## src/rtl/lfsr_gen.sv

```systemverilog
// WIDTH-bit Fibonacci/Galois LFSR with runtime seed load, all-zero lock-up recovery,
// and in-system period measurement so a tap mask can be checked against its expected cycle length.
module lfsr_gen #(
  parameter int unsigned      WIDTH  = 4,
  parameter logic [WIDTH-1:0] TAPS   = WIDTH'(4'b1100),
  parameter logic [WIDTH-1:0] SEED   = WIDTH'(1),
  parameter bit               GALOIS = 1'b0
) (
  input  logic             clk,
  input  logic             rst,
  input  logic             en,
  input  logic             load,
  input  logic [WIDTH-1:0] seed_in,
  output logic [WIDTH-1:0] lfsr,
  output logic             bit_out,
  output logic             wrap,
  output logic             lockup,
  output logic [WIDTH-1:0] period
);

  if ((WIDTH < 2) || (WIDTH > 32)) begin : g_bad_width
    $error("lfsr_gen: WIDTH must lie in 2..32");
  end

  // An all-zero SEED would make the recovery path re-enter the lock-up state.
  if (SEED == '0) begin : g_bad_seed
    $error("lfsr_gen: SEED must be non-zero");
  end

  logic [WIDTH-1:0] r_lfsr;
  logic [WIDTH-1:0] r_start;
  logic [WIDTH-1:0] r_step_cnt;
  logic [WIDTH-1:0] r_period;
  logic             r_wrap;
  logic             r_lockup;

  logic [WIDTH-1:0] w_next;
  logic [WIDTH-1:0] w_load_val;
  logic             w_seed_zero;
  logic             w_state_zero;
  logic             w_cnt_sat;
  logic             w_hit_start;

  if (GALOIS) begin : g_galois
    assign w_next  = (r_lfsr >> 1) ^ (r_lfsr[0] ? TAPS : '0);
    assign bit_out = r_lfsr[0];
  end else begin : g_fibonacci
    assign w_next  = {r_lfsr[WIDTH-2:0], ^(r_lfsr & TAPS)};
    assign bit_out = r_lfsr[WIDTH-1];
  end

  assign w_seed_zero  = (seed_in == '0);
  assign w_load_val   = w_seed_zero ? SEED : seed_in;
  assign w_state_zero = (r_lfsr == '0);
  assign w_cnt_sat    = &r_step_cnt;
  assign w_hit_start  = (w_next == r_start);

  // A saturated counter means the start state was never revisited, so its count is not a period.
  always_ff @(posedge clk) begin
    // NOTE: state uses non-blocking assignments so every register samples pre-edge values.
    if (rst) begin
      r_lfsr     <= SEED;
      r_start    <= SEED;
      r_step_cnt <= '0;
      r_period   <= '0;
      r_wrap     <= 1'b0;
      r_lockup   <= 1'b0;
    end else begin
      r_wrap   <= 1'b0;
      r_lockup <= 1'b0;
      if (load) begin
        r_lfsr     <= w_load_val;
        r_start    <= w_load_val;
        r_step_cnt <= '0;
        r_lockup   <= w_seed_zero;
      end else if (en) begin
        if (w_state_zero) begin
          r_lfsr     <= SEED;
          r_start    <= SEED;
          r_step_cnt <= '0;
          r_lockup   <= 1'b1;
        end else begin
          r_lfsr <= w_next;
          if (w_hit_start) begin
            r_wrap     <= 1'b1;
            r_step_cnt <= '0;
            if (!w_cnt_sat) begin
              r_period <= r_step_cnt + 1'b1;
            end
          end else if (!w_cnt_sat) begin
            r_step_cnt <= r_step_cnt + 1'b1;
          end
        end
      end
    end
  end

  assign lfsr   = r_lfsr;
  assign wrap   = r_wrap;
  assign lockup = r_lockup;
  assign period = r_period;

endmodule

```

## config.mk

```make
export PLATFORM = ihp-sg13g2
export DESIGN_NAME = lfsr_gen
export DESIGN_NICKNAME = d
export VERILOG_FILES = /design/src/rtl/lfsr_gen.sv
export SDC_FILE = /design/constraint.sdc
export NUM_CORES = 1
export LEC_CHECK = 0
export BUFFER_PORTS_ARGS = -buffer_cell sg13g2_buf_2
export CORE_MARGIN = 20
export CORE_UTILIZATION = 40
export DETAILED_ROUTE_END_ITERATION = 12
export GPL_TIMING_DRIVEN = 0
export SLEW_MARGIN = 20
export SYNTH_ARGS = -nofsm -noshare
export SYNTH_HDL_FRONTEND = slang
export SYNTH_SLANG_ARGS = --single-unit
```

## constraint.sdc

```tcl
create_clock -name clk -period 1.7 [get_ports clk]
set_input_delay 0.34 -clock clk [delete_from_list [all_inputs] [get_ports clk]]
set_output_delay 0.34 -clock clk [all_outputs]
set_load 0.05 [all_outputs]
```

## Yosys cells after proc, flatten, opt, wreduce, memory -nomap -nowiden

Cells that the tools add are included.

| operators by class | value |
|---|---|
| $add $sub $neg | 1 |
| bitwise operators | 4 |
| equal/unequal tests | 2 |
| muxes and demuxes | 14 |
| reductions and logical operators | 11 |

Operators by type and width:

| kind | count |
|---|---|
| $mux W4 | 10 |
| $logic_not A4 Y1 | 2 |
| $reduce_and A5 Y1 | 1 |
| $add A4 B1 Y4 const B | 1 |
| $eq A4 B4 Y1 | 1 |
| $mux W1 | 4 |
| $not A1 Y1 | 4 |
| $reduce_and A2 Y1 | 2 |
| $reduce_and A4 Y1 | 1 |
| $reduce_bool A2 Y1 | 2 |
| $reduce_or A4 Y1 | 1 |
| $reduce_xor A4 Y1 | 1 |
| $ne A3 B2 Y1 const B | 1 |
| $reduce_or A2 Y1 | 1 |

| word-level totals | value |
|---|---|
| flip-flop bits (word level) | 18 |
| input bits | 8 |
| output and inout port bits | 11 |

## Logic depth before layout (Yosys ltp)

Gate-level depths: netlist of run 1.

| depth | value |
|---|---|
| depth after elaboration | 4 |
| gate-level depth with buffers | 5 |
| gate-level depth less buffers | 4 |

## Worst setup path after synthesis of run 1

Ideal clock, no wire load.

| timing | value |
|---|---|
| path type | register to register |
| from | reg r_lfsr[1], in the netlist lfsr[1] |
| to | reg r_period[2], in the netlist period[2] |
| arrival time | 1.018 ns |
| cell stages (with the launch flop) | 5 |
| buffers on the path | 0 |
| path slack | 0.560 ns |
| clock period less this slack | 1.140 ns |
| cells stage by stage | dfrbpq_1 -> xnor2_1 -> and4_1 -> and3_1 -> mux2_1 |

| between the ends | value |
|---|---|
| word-level cells in the longest chain between the ends | 3 |
| elaborated cells between the ends (all ways) | 4 |

RTL lines:

| what | RTL line | source |
|---|---|---|
| start: declaration | 30 | `logic [WIDTH-1:0] r_lfsr;` |
| start signal: assignment | 72 | `r_lfsr <= w_load_val;` |
| start signal: assignment | 83 | `r_lfsr <= w_next;` |
| $logic_not A4 Y1 | 54 | `assign w_state_zero = (r_lfsr == '0);` |
| $not A1 Y1 (no source line) | n/a |  |
| $reduce_and A5 Y1 (no source line) (*) | n/a |  |
| end signal: assignment | 88 | `r_period <= r_step_cnt + 1'b1;` |
| end: declaration | 33 | `logic [WIDTH-1:0] r_period;` |

Every way passes the cells marked *; elsewhere a longest branch is shown, timed or not.
A chain may end at the register's enable or synchronous reset.

## Final worst setup path of run 1

| timing | value |
|---|---|
| from | reg r_lfsr[2], in the netlist lfsr[2] |
| to | reg r_lockup, in the netlist lockup |

| between the ends | value |
|---|---|
| word-level cells in the longest chain between the ends | 4 |

RTL lines:

| what | RTL line | source |
|---|---|---|
| $logic_not A4 Y1 | 54 |  |
| $mux W1 | 77 | `if (w_state_zero) begin` |
| $mux W1 | 76 | `end else if (en) begin` |
| $mux W1 | 71 | `if (load) begin` |
| end signal: assignment | 75 | `r_lockup <= w_seed_zero;` |
| end: declaration | 35 | `logic r_lockup;` |

Every way passes these cells.

==> results of run 1 <==
## final timing paths
path,slack [ns],start,cells after the start,end
setup / recovery,0.51,lfsr[2],6,lockup
hold / removal,0.31,period[3],2,period[3]
setup reg to reg,0.51,lfsr[2],6,lockup
hold reg to reg,0.31,period[3],2,period[3]
## placed cells by master, fill, tap and decap left out
| cell type | instances |
|---|---|
| nand2_1 | 7 |
| o21ai_1 | 6 |
| and3_1 | 1 |
| mux2_2 | 3 |
| a221oi_1 | 1 |
| or2_2 | 1 |
| inv_1 | 5 |
| dfrbpq_1 | 18 |
| or4_1 | 1 |
| and4_1 | 2 |
| and2_1 | 3 |
| nand3_1 | 6 |
| nand4_1 | 1 |
| nor3_1 | 4 |
| xnor2_1 | 5 |
| nand3b_1 | 4 |
| buf_2 | 23 |
| mux2_1 | 5 |
| or2_1 | 4 |
| a21oi_1 | 13 |
| nor2b_1 | 8 |
| nor4_2 | 1 |
| nand2b_1 | 3 |
| nor2_1 | 7 |
| buf_1 | 10 |
| tiehi | 18 |
| buf_8 | 1 |
## registers in the layout, indices dropped and copies added (netlist names)
signal / cells
lfsr: 4
lockup: 1
period: 4
r_start: 4
r_step_cnt: 4
wrap: 1
## power breakdown
| group | internal, uW | switching, uW |
|---|---|---|
| Combinational | 44.5 | 59.1 |
| Clock | 61.9 | 92.7 |
| Sequential | 583 | 9.72 |
## stage by stage
step | setup slack, ns | utilization [%] | std cells | instance area (um^2)
2_1_floorplan | 0.560 | - | 132 | 2010
3_3_place_gp | 0.455 | 49.5 | 149 | 2170
3_5_place_dp | 0.387 | 50.3 | 154 | 2200
4_1_cts | 0.489 | 51.6 | 161 | 2260
5_1_grt | 0.379 | 51.6 | 161 | 2260
6_report | 0.508 | 51.6 | 161 | 2260
## tightest hold or removal path, cell delays in order, from the launching register on
cell      delay, ns
dfrbpq_1       0.19
inv_1          0.03
a221oi_1       0.06
## cells by family after synthesis
family | synth area share [%]
flops | 46.6
other cells | 0.384
compound gates | 9.88
simple gates | 26.8
xor+xnor | 3.84
mux | 7.97
buf+inv | 4.51
## metal layers
layer   track usage, %  wire [um]
Metal4               0         44
Metal2            9.61       1710
Metal5               0          0
Metal3            6.84       1420
## layout make-up
type                            instances  area (um^2)  area share [%]
Clock buffer                            5         45.4            2.01
Clock inverter                          2         10.9           0.482
Sequential cell                        18          882            39.0
Multi-Input combinational cell         86          916            40.5
Buffer                                  7         68.9            3.05
Inverter                                3         16.3           0.722
Timing Repair Buffer                   22          191            8.43
Tie cell                               18          131            5.78
==> impl_results.md, run 1 <==
- Status: finished clean
- CP required: 1.77 ns
- WL per Instance: 19.7 um
- Taps Inserted: 0
- Largest net degree at the start of global routing: 9
- Grt total ovfl: 0
- CTS tree: done
- Via count: 860
- IO Port Bufs: 17
- CTS Buf Count: 5
- Slew Limit Fails: 0
- ANT nets after route: 0
- Core ar.: 4380 um^2
- Delay-heaviest family, CP: simple AND/OR/NAND/NOR gates
- Sequential area share after synthesis: roughly 47%
- Vias in the first global route: 882
- Number of nets in the layout: around 170
- Fmax: 839 MHz
- Routed Wire Length: 3170 um
- Drc violations: 0
- Starting Density: between 40% and 50%
- WS Path Type: reg2reg
- Synth top cells by count: dfrbpq_1, a21oi_1, nor2b_1
- Total of max-cap violations: 0
- CP arrival: 1.26 ns
- RSZ-0062 raised after global routing: no
- Tot Pwr: 851 uW
- Post-synth top area share: 46.6%
- Root Buffer Master: buf_2
- Pwr/cell area: around 380 nW/um^2
- CP max stage delay: 0.21 ns
- Post-DP HPWL: between 2000 and 3000 um
- WHS: 0.313 ns
- GP Congestion: 0.515
- Syn Std Cell Area: 1890 um^2
- Cell variety after synth: 27
- Max VDD drop: 2.31 mV
- Pins over their fanout limit: 0
- CTS H-tree lvls: 2
- Row count: 17
- Top FF cell, synth: dfrbpq_1
- Mapped Avg Cell Area: 16.4 um^2
- DR vias/cell: 5.34
- Fill cells: 276
- Area delta synth->final: 19.6%
- Setup Skew: 0.0133 ns
- Clk slew on worst S/H paths: 0.07 ns
- Min Tclk post-route: 1.19 ns
- DIE AREA: 11800 um^2
- Most area-hungry cell type in the Yosys netlist: dfrbpq_1
- CTS Sinks: 18
- GR Util All Layers: 4.03%
- Cells resized by post-CTS repair: 0
- Critical Path Fanout Max: 8
- Ant. Diodes: 0
- CTS Buffer Depth: 2
- Post-CTS setup buffers: 0
- I/O pin count: 19
- Max_slew headroom: a little over 90%
- Hold Path Class: reg2reg
- Fin crit share: 70.1%
- Top-count cell post-synth: dfrbpq_1
- Final setup vio count: 0
- Share of layout cells above drive strength 1: 18.0%
- Pre-antenna DRT Iters: 4
- Die width: 109 um
- Critical path buffer and inverter count: 2
- Die Ht: 109 um
- Crit. End Element: register
- Critical-path cell list: buf_8, buf_1, nor4_2, nand2_1, o21ai_1, nor2b_1
- Startpoint types: register
- Synth Register Bits: 18
- Antenna violations before repair: 0
- Final hold violations: 0
- Yosys warnings: 1
- Synth Instances: between 100 and 150
- Worst-Skew Late Latency: ~0.2 ns
- Post-cts hold buffer count: 0
- Main area contributors after synthesis: dfrbpq_1, a21oi_1, mux2_1
- DRT iter0 DRCs: 90
- Leak: 0.138 uW
- Slowest stage cell, crit path: dfrbpq_1
- First-pass GRT wire length: 5230 um
- Setup TNS: 0 ns
- Tightest Pin Transition: around 0.24 ns
Power figures use the tool's default switching activity.
==> run 2: changes to the inputs <==
==> constraint.sdc (replaced) <==
create_clock -name clk -period 1.01 [get_ports clk]
set_input_delay 0.202 -clock clk [delete_from_list [all_inputs] [get_ports clk]]
set_output_delay 0.202 -clock clk [all_outputs]
set_load 0.05 [all_outputs]
==> run 2 against run 1 <==
Clock power grew 70%. Design area grew 6.2%. Largest power group unchanged. Setup slack lost 0.49 ns. Register-to-register slack lost 0.49 ns. Non-clock buffer count grew 14. Critical path type unchanged. Via count grew 7.9%. First-iteration DRC count shrank 52%. Hold slack lost 0.11 ns. Flip-flop and latch count is the same. Highest routed layer unchanged.
==> impl_results.md, run 2 (synthesis gave the netlist of run 1 again) <==
- Status: finished clean
- Crit. End Element: register
- Number of nets in the layout: 183
- Core ar.: 4380 um^2
- CP arrival: around 1.1 ns
- Setup Skew: 0.00920 ns
- Die width: 109 um
- Pre-antenna DRT Iters: 4
- Clock power share: 17.9%
- Clk slew on worst S/H paths: 0.06 ns
- Pwr/cell area: ~610 nW/um^2
- Critical path buffer and inverter count: 1
- Largest net degree at the start of global routing: 9
- DR vias/cell: 5.30
- Commonest non-fill, non-tap cell in the layout: buf_2
- Wire length on Metal4: 77 um
- ANT nets after route: 0
- Final hold violations: 0
- GP Congestion: about 0.51
- Slowest stage cell, crit path: dfrbpq_2
- Critical-path cell list: buf_16, or4_1, and4_1, and3_1, mux2_1
- CTS Buf Count: 5
- Antenna violations before repair: 0
- Vias in the first global route: 921
- Fin crit share: 98.2%
- Via count: 928
- Combinational fraction of design power: a little over an eighth
- First-pass GRT wire length: 5240 um
- Grt total ovfl: 0
- Tot Pwr: 1460 uW
- Row count: 17
- Final setup vio count: 0
- Critical Path Fanout Max: 8
- Root Buffer Master: buf_2
- Leak: 0.130 uW
- Min Tclk post-route: 0.992 ns
- GR Util All Layers: 4.03%
- Worst reg2reg path depth: 5
- Tightest Pin Transition: 0.180 ns
- CTS Sinks: 18
- WL per Instance: 19.0 um
- CP Depth: 5
- WS Path Type: reg2reg
- CTS Buffer Depth: 2
- Uppermost layer routed: Metal4
- Psw: 281 uW
- Cell-internal power: 1180 uW
- Delay-heaviest family, CP: simple AND/OR/NAND/NOR gates
- DRT iter0 DRCs: 43
- IO Port Bufs: 17
- Hold-critical path depth: 3
- Dpl ws: -0.164 ns
- Ant. Diodes: 0
- Hold Path Class: in2reg
- CTS H-tree lvls: 2
- DIE AREA: around 12000 um^2
- Sequential power share: 68.3%
- Switching share of total power: 19.2%
- Max_slew headroom: 92.8%
- Highest-count cells in the layout ignoring fill and taps: buf_2, buf_1, tiehi
- RSZ-0062 raised after global routing: yes
- Startpoint types: register
- CP max stage delay: ~0.22 ns
- Metal2 Wirelength: 1780 um
- Post-DP HPWL: 2570 um
- Total of max-cap violations: 0
- Metal3 Wirelength: 1470 um
- I/O pin count: 19
- CTS tree: done
- Drc violations: 0
- Final core occ: 54.8%
- Taps Inserted: 0
- CP required: 1.09 ns
- Routed Wire Length: 3330 um
- Die Ht: 109 um
- Setup TNS: 0 ns
- Worst-Skew Late Latency: 0.20 ns
- Fmax: 1010 MHz
- Starting Density: 43.2%
- Fin worst setup slack: 0.0178 ns
- Area delta synth->final: 27.0%
- Max VDD drop: roughly 3.8 mV
- Pins over their fanout limit: 0
- Share of layout cells above drive strength 1: 21.1%
- Slew Limit Fails: 0
run 2: changes by cell type in the layout (fill, tap and decap cells not counted), sizes merged:
cell | before | now
buf | 34 | 48
run 2: final cells by class:
cell class | instances | area (um^2)
timing repair buffer | 37 | 343
tie | 18 | 131
buffer | 6 | 45.4
sequential | 18 | 889
clock inverter | 2 | 10.9
fill | 274 | 1980
inverter | 3 | 16.3
clock buffer | 5 | 45.4
multi-input combinational | 86 | 920
run 2: final timing paths:
check        startpoint         end  slack, ns
max reg2reg     lfsr[2]   period[0]       0.02
min          seed_in[1]  r_start[1]       0.20
min reg2reg  r_start[1]  r_start[1]       0.34
max             lfsr[2]   period[0]       0.02
run 2: through the flow:
| step | cell area, um^2 | instances | hold WS, ns |
|---|---|---|---|
| after global placement | 2180 | 149 | 0.304 |
| after CTS | 2310 | 163 | 0.190 |
| after global routing | 2400 | 175 | 0.183 |
| after floorplan | 2020 | 132 | 0.296 |
| after detailed placement | 2210 | 154 | 0.322 |
| final | 2400 | 175 | 0.202 |
run 2: power groups by stage:
stage	Combinational [uW]	Clock, uW	Sequential [uW]
floorplan	107	0	1040
global placement	167	0	1020
detailed placement	174	0	1020
CTS	181	275	1000
global route	221	309	999
finish	201	263	1000
run 2: what timing repair did:
| action | in CTS | in global routing |
|---|---|---|
| cloned | 0 | 0 |
| setup buffers | 3 | 12 |
| hold buffers | 0 | 0 |
| setup endpoints to repair | 12 | 9 |
| pin swaps | 5 | 8 |
| resized for setup | 6 | 0 |
run 2: worst min-delay path, cell delays in order:
cell,delay (ns)
buf_2,0.06
nand2_1,0.05
a21oi_1,0.06
run 2: routing by layer:
layer	up-vias	track usage, %
Metal5	-	0
Metal1	508	-
Metal4	0	0
Metal2	402	9.94
Metal3	18	6.60
==> run 3: changes to the inputs <==
--- a/config.mk
+++ b/config.mk
@@ -10,6 +10,7 @@
 export CORE_UTILIZATION = 40
 export DETAILED_ROUTE_END_ITERATION = 12
 export GPL_TIMING_DRIVEN = 0
+export RECOVER_POWER = 25
 export SLEW_MARGIN = 20
 export SYNTH_ARGS = -nofsm -noshare
 export SYNTH_HDL_FRONTEND = slang
==> run 3 against run 2 <==
Flip-flop and latch count stayed put. Wire length down 0.51%. Setup slack unchanged. Maximum frequency stayed put. Largest power group unchanged. Clock power barely moved. Via count is 0.22% lower. Critical path type unchanged. Register-to-register slack about the same. Clock skew unchanged.
==> impl_results.md, run 3 (synthesis gave the netlist of run 1 again) <==
- Fin worst setup slack: 0.0178 ns
- DR vias/cell: about 5.3
- Max VDD drop: approximately 3.8 mV
- Max_slew headroom: 91.3%
- Reg2reg start: lfsr[2]
- Setup TNS: 0 ns
- Worst-Skew Late Latency: 0.20 ns
- DIE AREA: 11800 um^2
- GR Util All Layers: 4.03%
- Post-cts hold buffer count: 0
- WS Path Type: reg2reg
- First-pass GRT wire length: 5240 um
- Worst R2R End: period[0]
- Ant. Diodes: 0
- Area delta synth->final: 26.5%
- Row count: 17
- Delay-heaviest family, CP: simple AND/OR/NAND/NOR gates
- Via count: between 900 and 1000
- WL per Instance: between 15 and 20 um
- Hold-critical path depth: 3
- Grt total ovfl: 0
- Cell-internal power: around 1200 uW
- Crit. Startpoint: lfsr[2]
- Post-DP HPWL: 2570 um
- Final hold violations: 0
- Core ar.: between 4000 and 5000 um^2
- Register area: roughly 890 um^2
- Fin crit share: between 90% and 100%
- Hold Path Class: in2reg
- Dpl ws: -0.164 ns
- Critical Path Fanout Max: 8
- Switching share of total power: 19.2%
- Design area: 2390 um^2
- Tot Pwr: 1460 uW
- Psw: 281 uW
- GP Congestion: 0.514
- Area occupied by multi-input gates: 920 um^2
- Min Tclk post-route: 0.992 ns
- Taps Inserted: 0
- Final setup vio count: 0
- CTS Buffer Depth: 2
- Die Ht: approximately 110 um
- Leak: 0.129 uW
- Highest-count cells in the layout ignoring fill and taps: buf_1, buf_2, tiehi
- Pre-antenna DRT Iters: 4
- Drc violations: 0
- Setup Skew: 0.00920 ns
- Largest net degree at the start of global routing: 9
- RSZ-0062 raised after global routing: yes
- Starting Density: 43.2%
- Clock power share: between 10% and 20%
- Worst hold path startpoint: seed_in[1]
- Root Buffer Master: buf_2
- IO Port Bufs: 17
- Sequential power share: 68.4%
- Routed Wire Length: ~3300 um
- CP arrival: approximately 1.1 ns
- Pwr/cell area: approximately 610 nW/um^2
- I/O pin count: 19
- Critical-path cell list: buf_16, or4_1, and4_1, and3_1, mux2_1
- CTS tree: done
- Combinational fraction of design power: between 10% and 20%
- DRT iter0 DRCs: 41
- CTS Sinks: 18
- Crit. End Element: register
- Pins over their fanout limit: 0
- Vias in the first global route: ~920
- Worst Hold End: r_start[1]
- Slew Limit Fails: 0
- Placed instance area: 2210 um^2
- Antenna violations before repair: 0
- CTS Buf Count: 5
- ANT nets after route: 0
- Commonest non-fill, non-tap cell in the layout: buf_1
- CP required: 1.09 ns
- R2R setup slack: about 0.018 ns
- Startpoint types: register
- Tightest Pin Transition: 0.219 ns
- Fill cells: 277
- Total of max-cap violations: 0
- Slowest stage cell, crit path: dfrbpq_2
- Status: finished clean
- Critical path buffer and inverter count: 1
- Number of nets in the layout: around 180
- Clk slew on worst S/H paths: 0.06 ns
- Share of layout cells above drive strength 1: around 18%
- CP max stage delay: between 0.2 and 0.25 ns
- Worst reg2reg path depth: 5
- Fmax: between 1000 and 1500 MHz
- CTS H-tree lvls: 2
- Die width: ~110 um
## run 3: final cells by class
class,instances,area share (%)
clock inverters,2,0.455
clock buffers,5,1.90
plain buffers,6,1.90
inverters,3,0.683
repair buffers,37,14.0
multi-input cells,86,38.5
flip-flops and latches,18,37.2
tie cells,18,5.46
## run 3: worst register-to-register path, stage by stage (launching register included)
cell	delay (ns)
dfrbpq_2	0.22
buf_16	0.08
or4_1	0.08
and4_1	0.16
and3_1	0.15
mux2_1	0.17
## run 3: worst max-delay path by stage
stage | to | slack (ns) | cells past startpoint
floorplan | period[2] | -0.004 | 5
global placement | lockup | -0.09 | 5
detailed placement | period[3] | -0.16 | 6
CTS | period[0] | 0.00008 | 5
global route | period[3] | -0.06 | 4
finish | period[0] | 0.02 | 5
## run 3: repair_timing
item | CTS | global route
pin swaps | 5 | 8
setup endpoints to repair | 12 | 9
gates resized for setup | 6 | 0
setup buffers | 3 | 12
## run 3: per-layer routing
metal   GRT usage (%)  routed length, um
Metal4              0                 77
Metal3           6.60               1470
Metal2           9.94               1770
Metal5              0                  0
## run 3: metrics by stage
step	util, %	hold slack, ns	instances
3_5_place_dp	50.5	0.322	154
6_report	54.6	0.201	175
5_1_grt	54.6	0.183	175
2_1_floorplan	-	0.296	132
4_1_cts	52.8	0.190	163
3_3_place_gp	49.7	0.304	149
## run 3: power groups by stage
stage,combinational [uW],sequential [uW],clock (uW)
after floorplan,107,1040,0
after global placement,167,1020,0
after detailed placement,174,1020,0
after CTS,181,1000,275
after global routing,220,999,309
final,200,1000,262
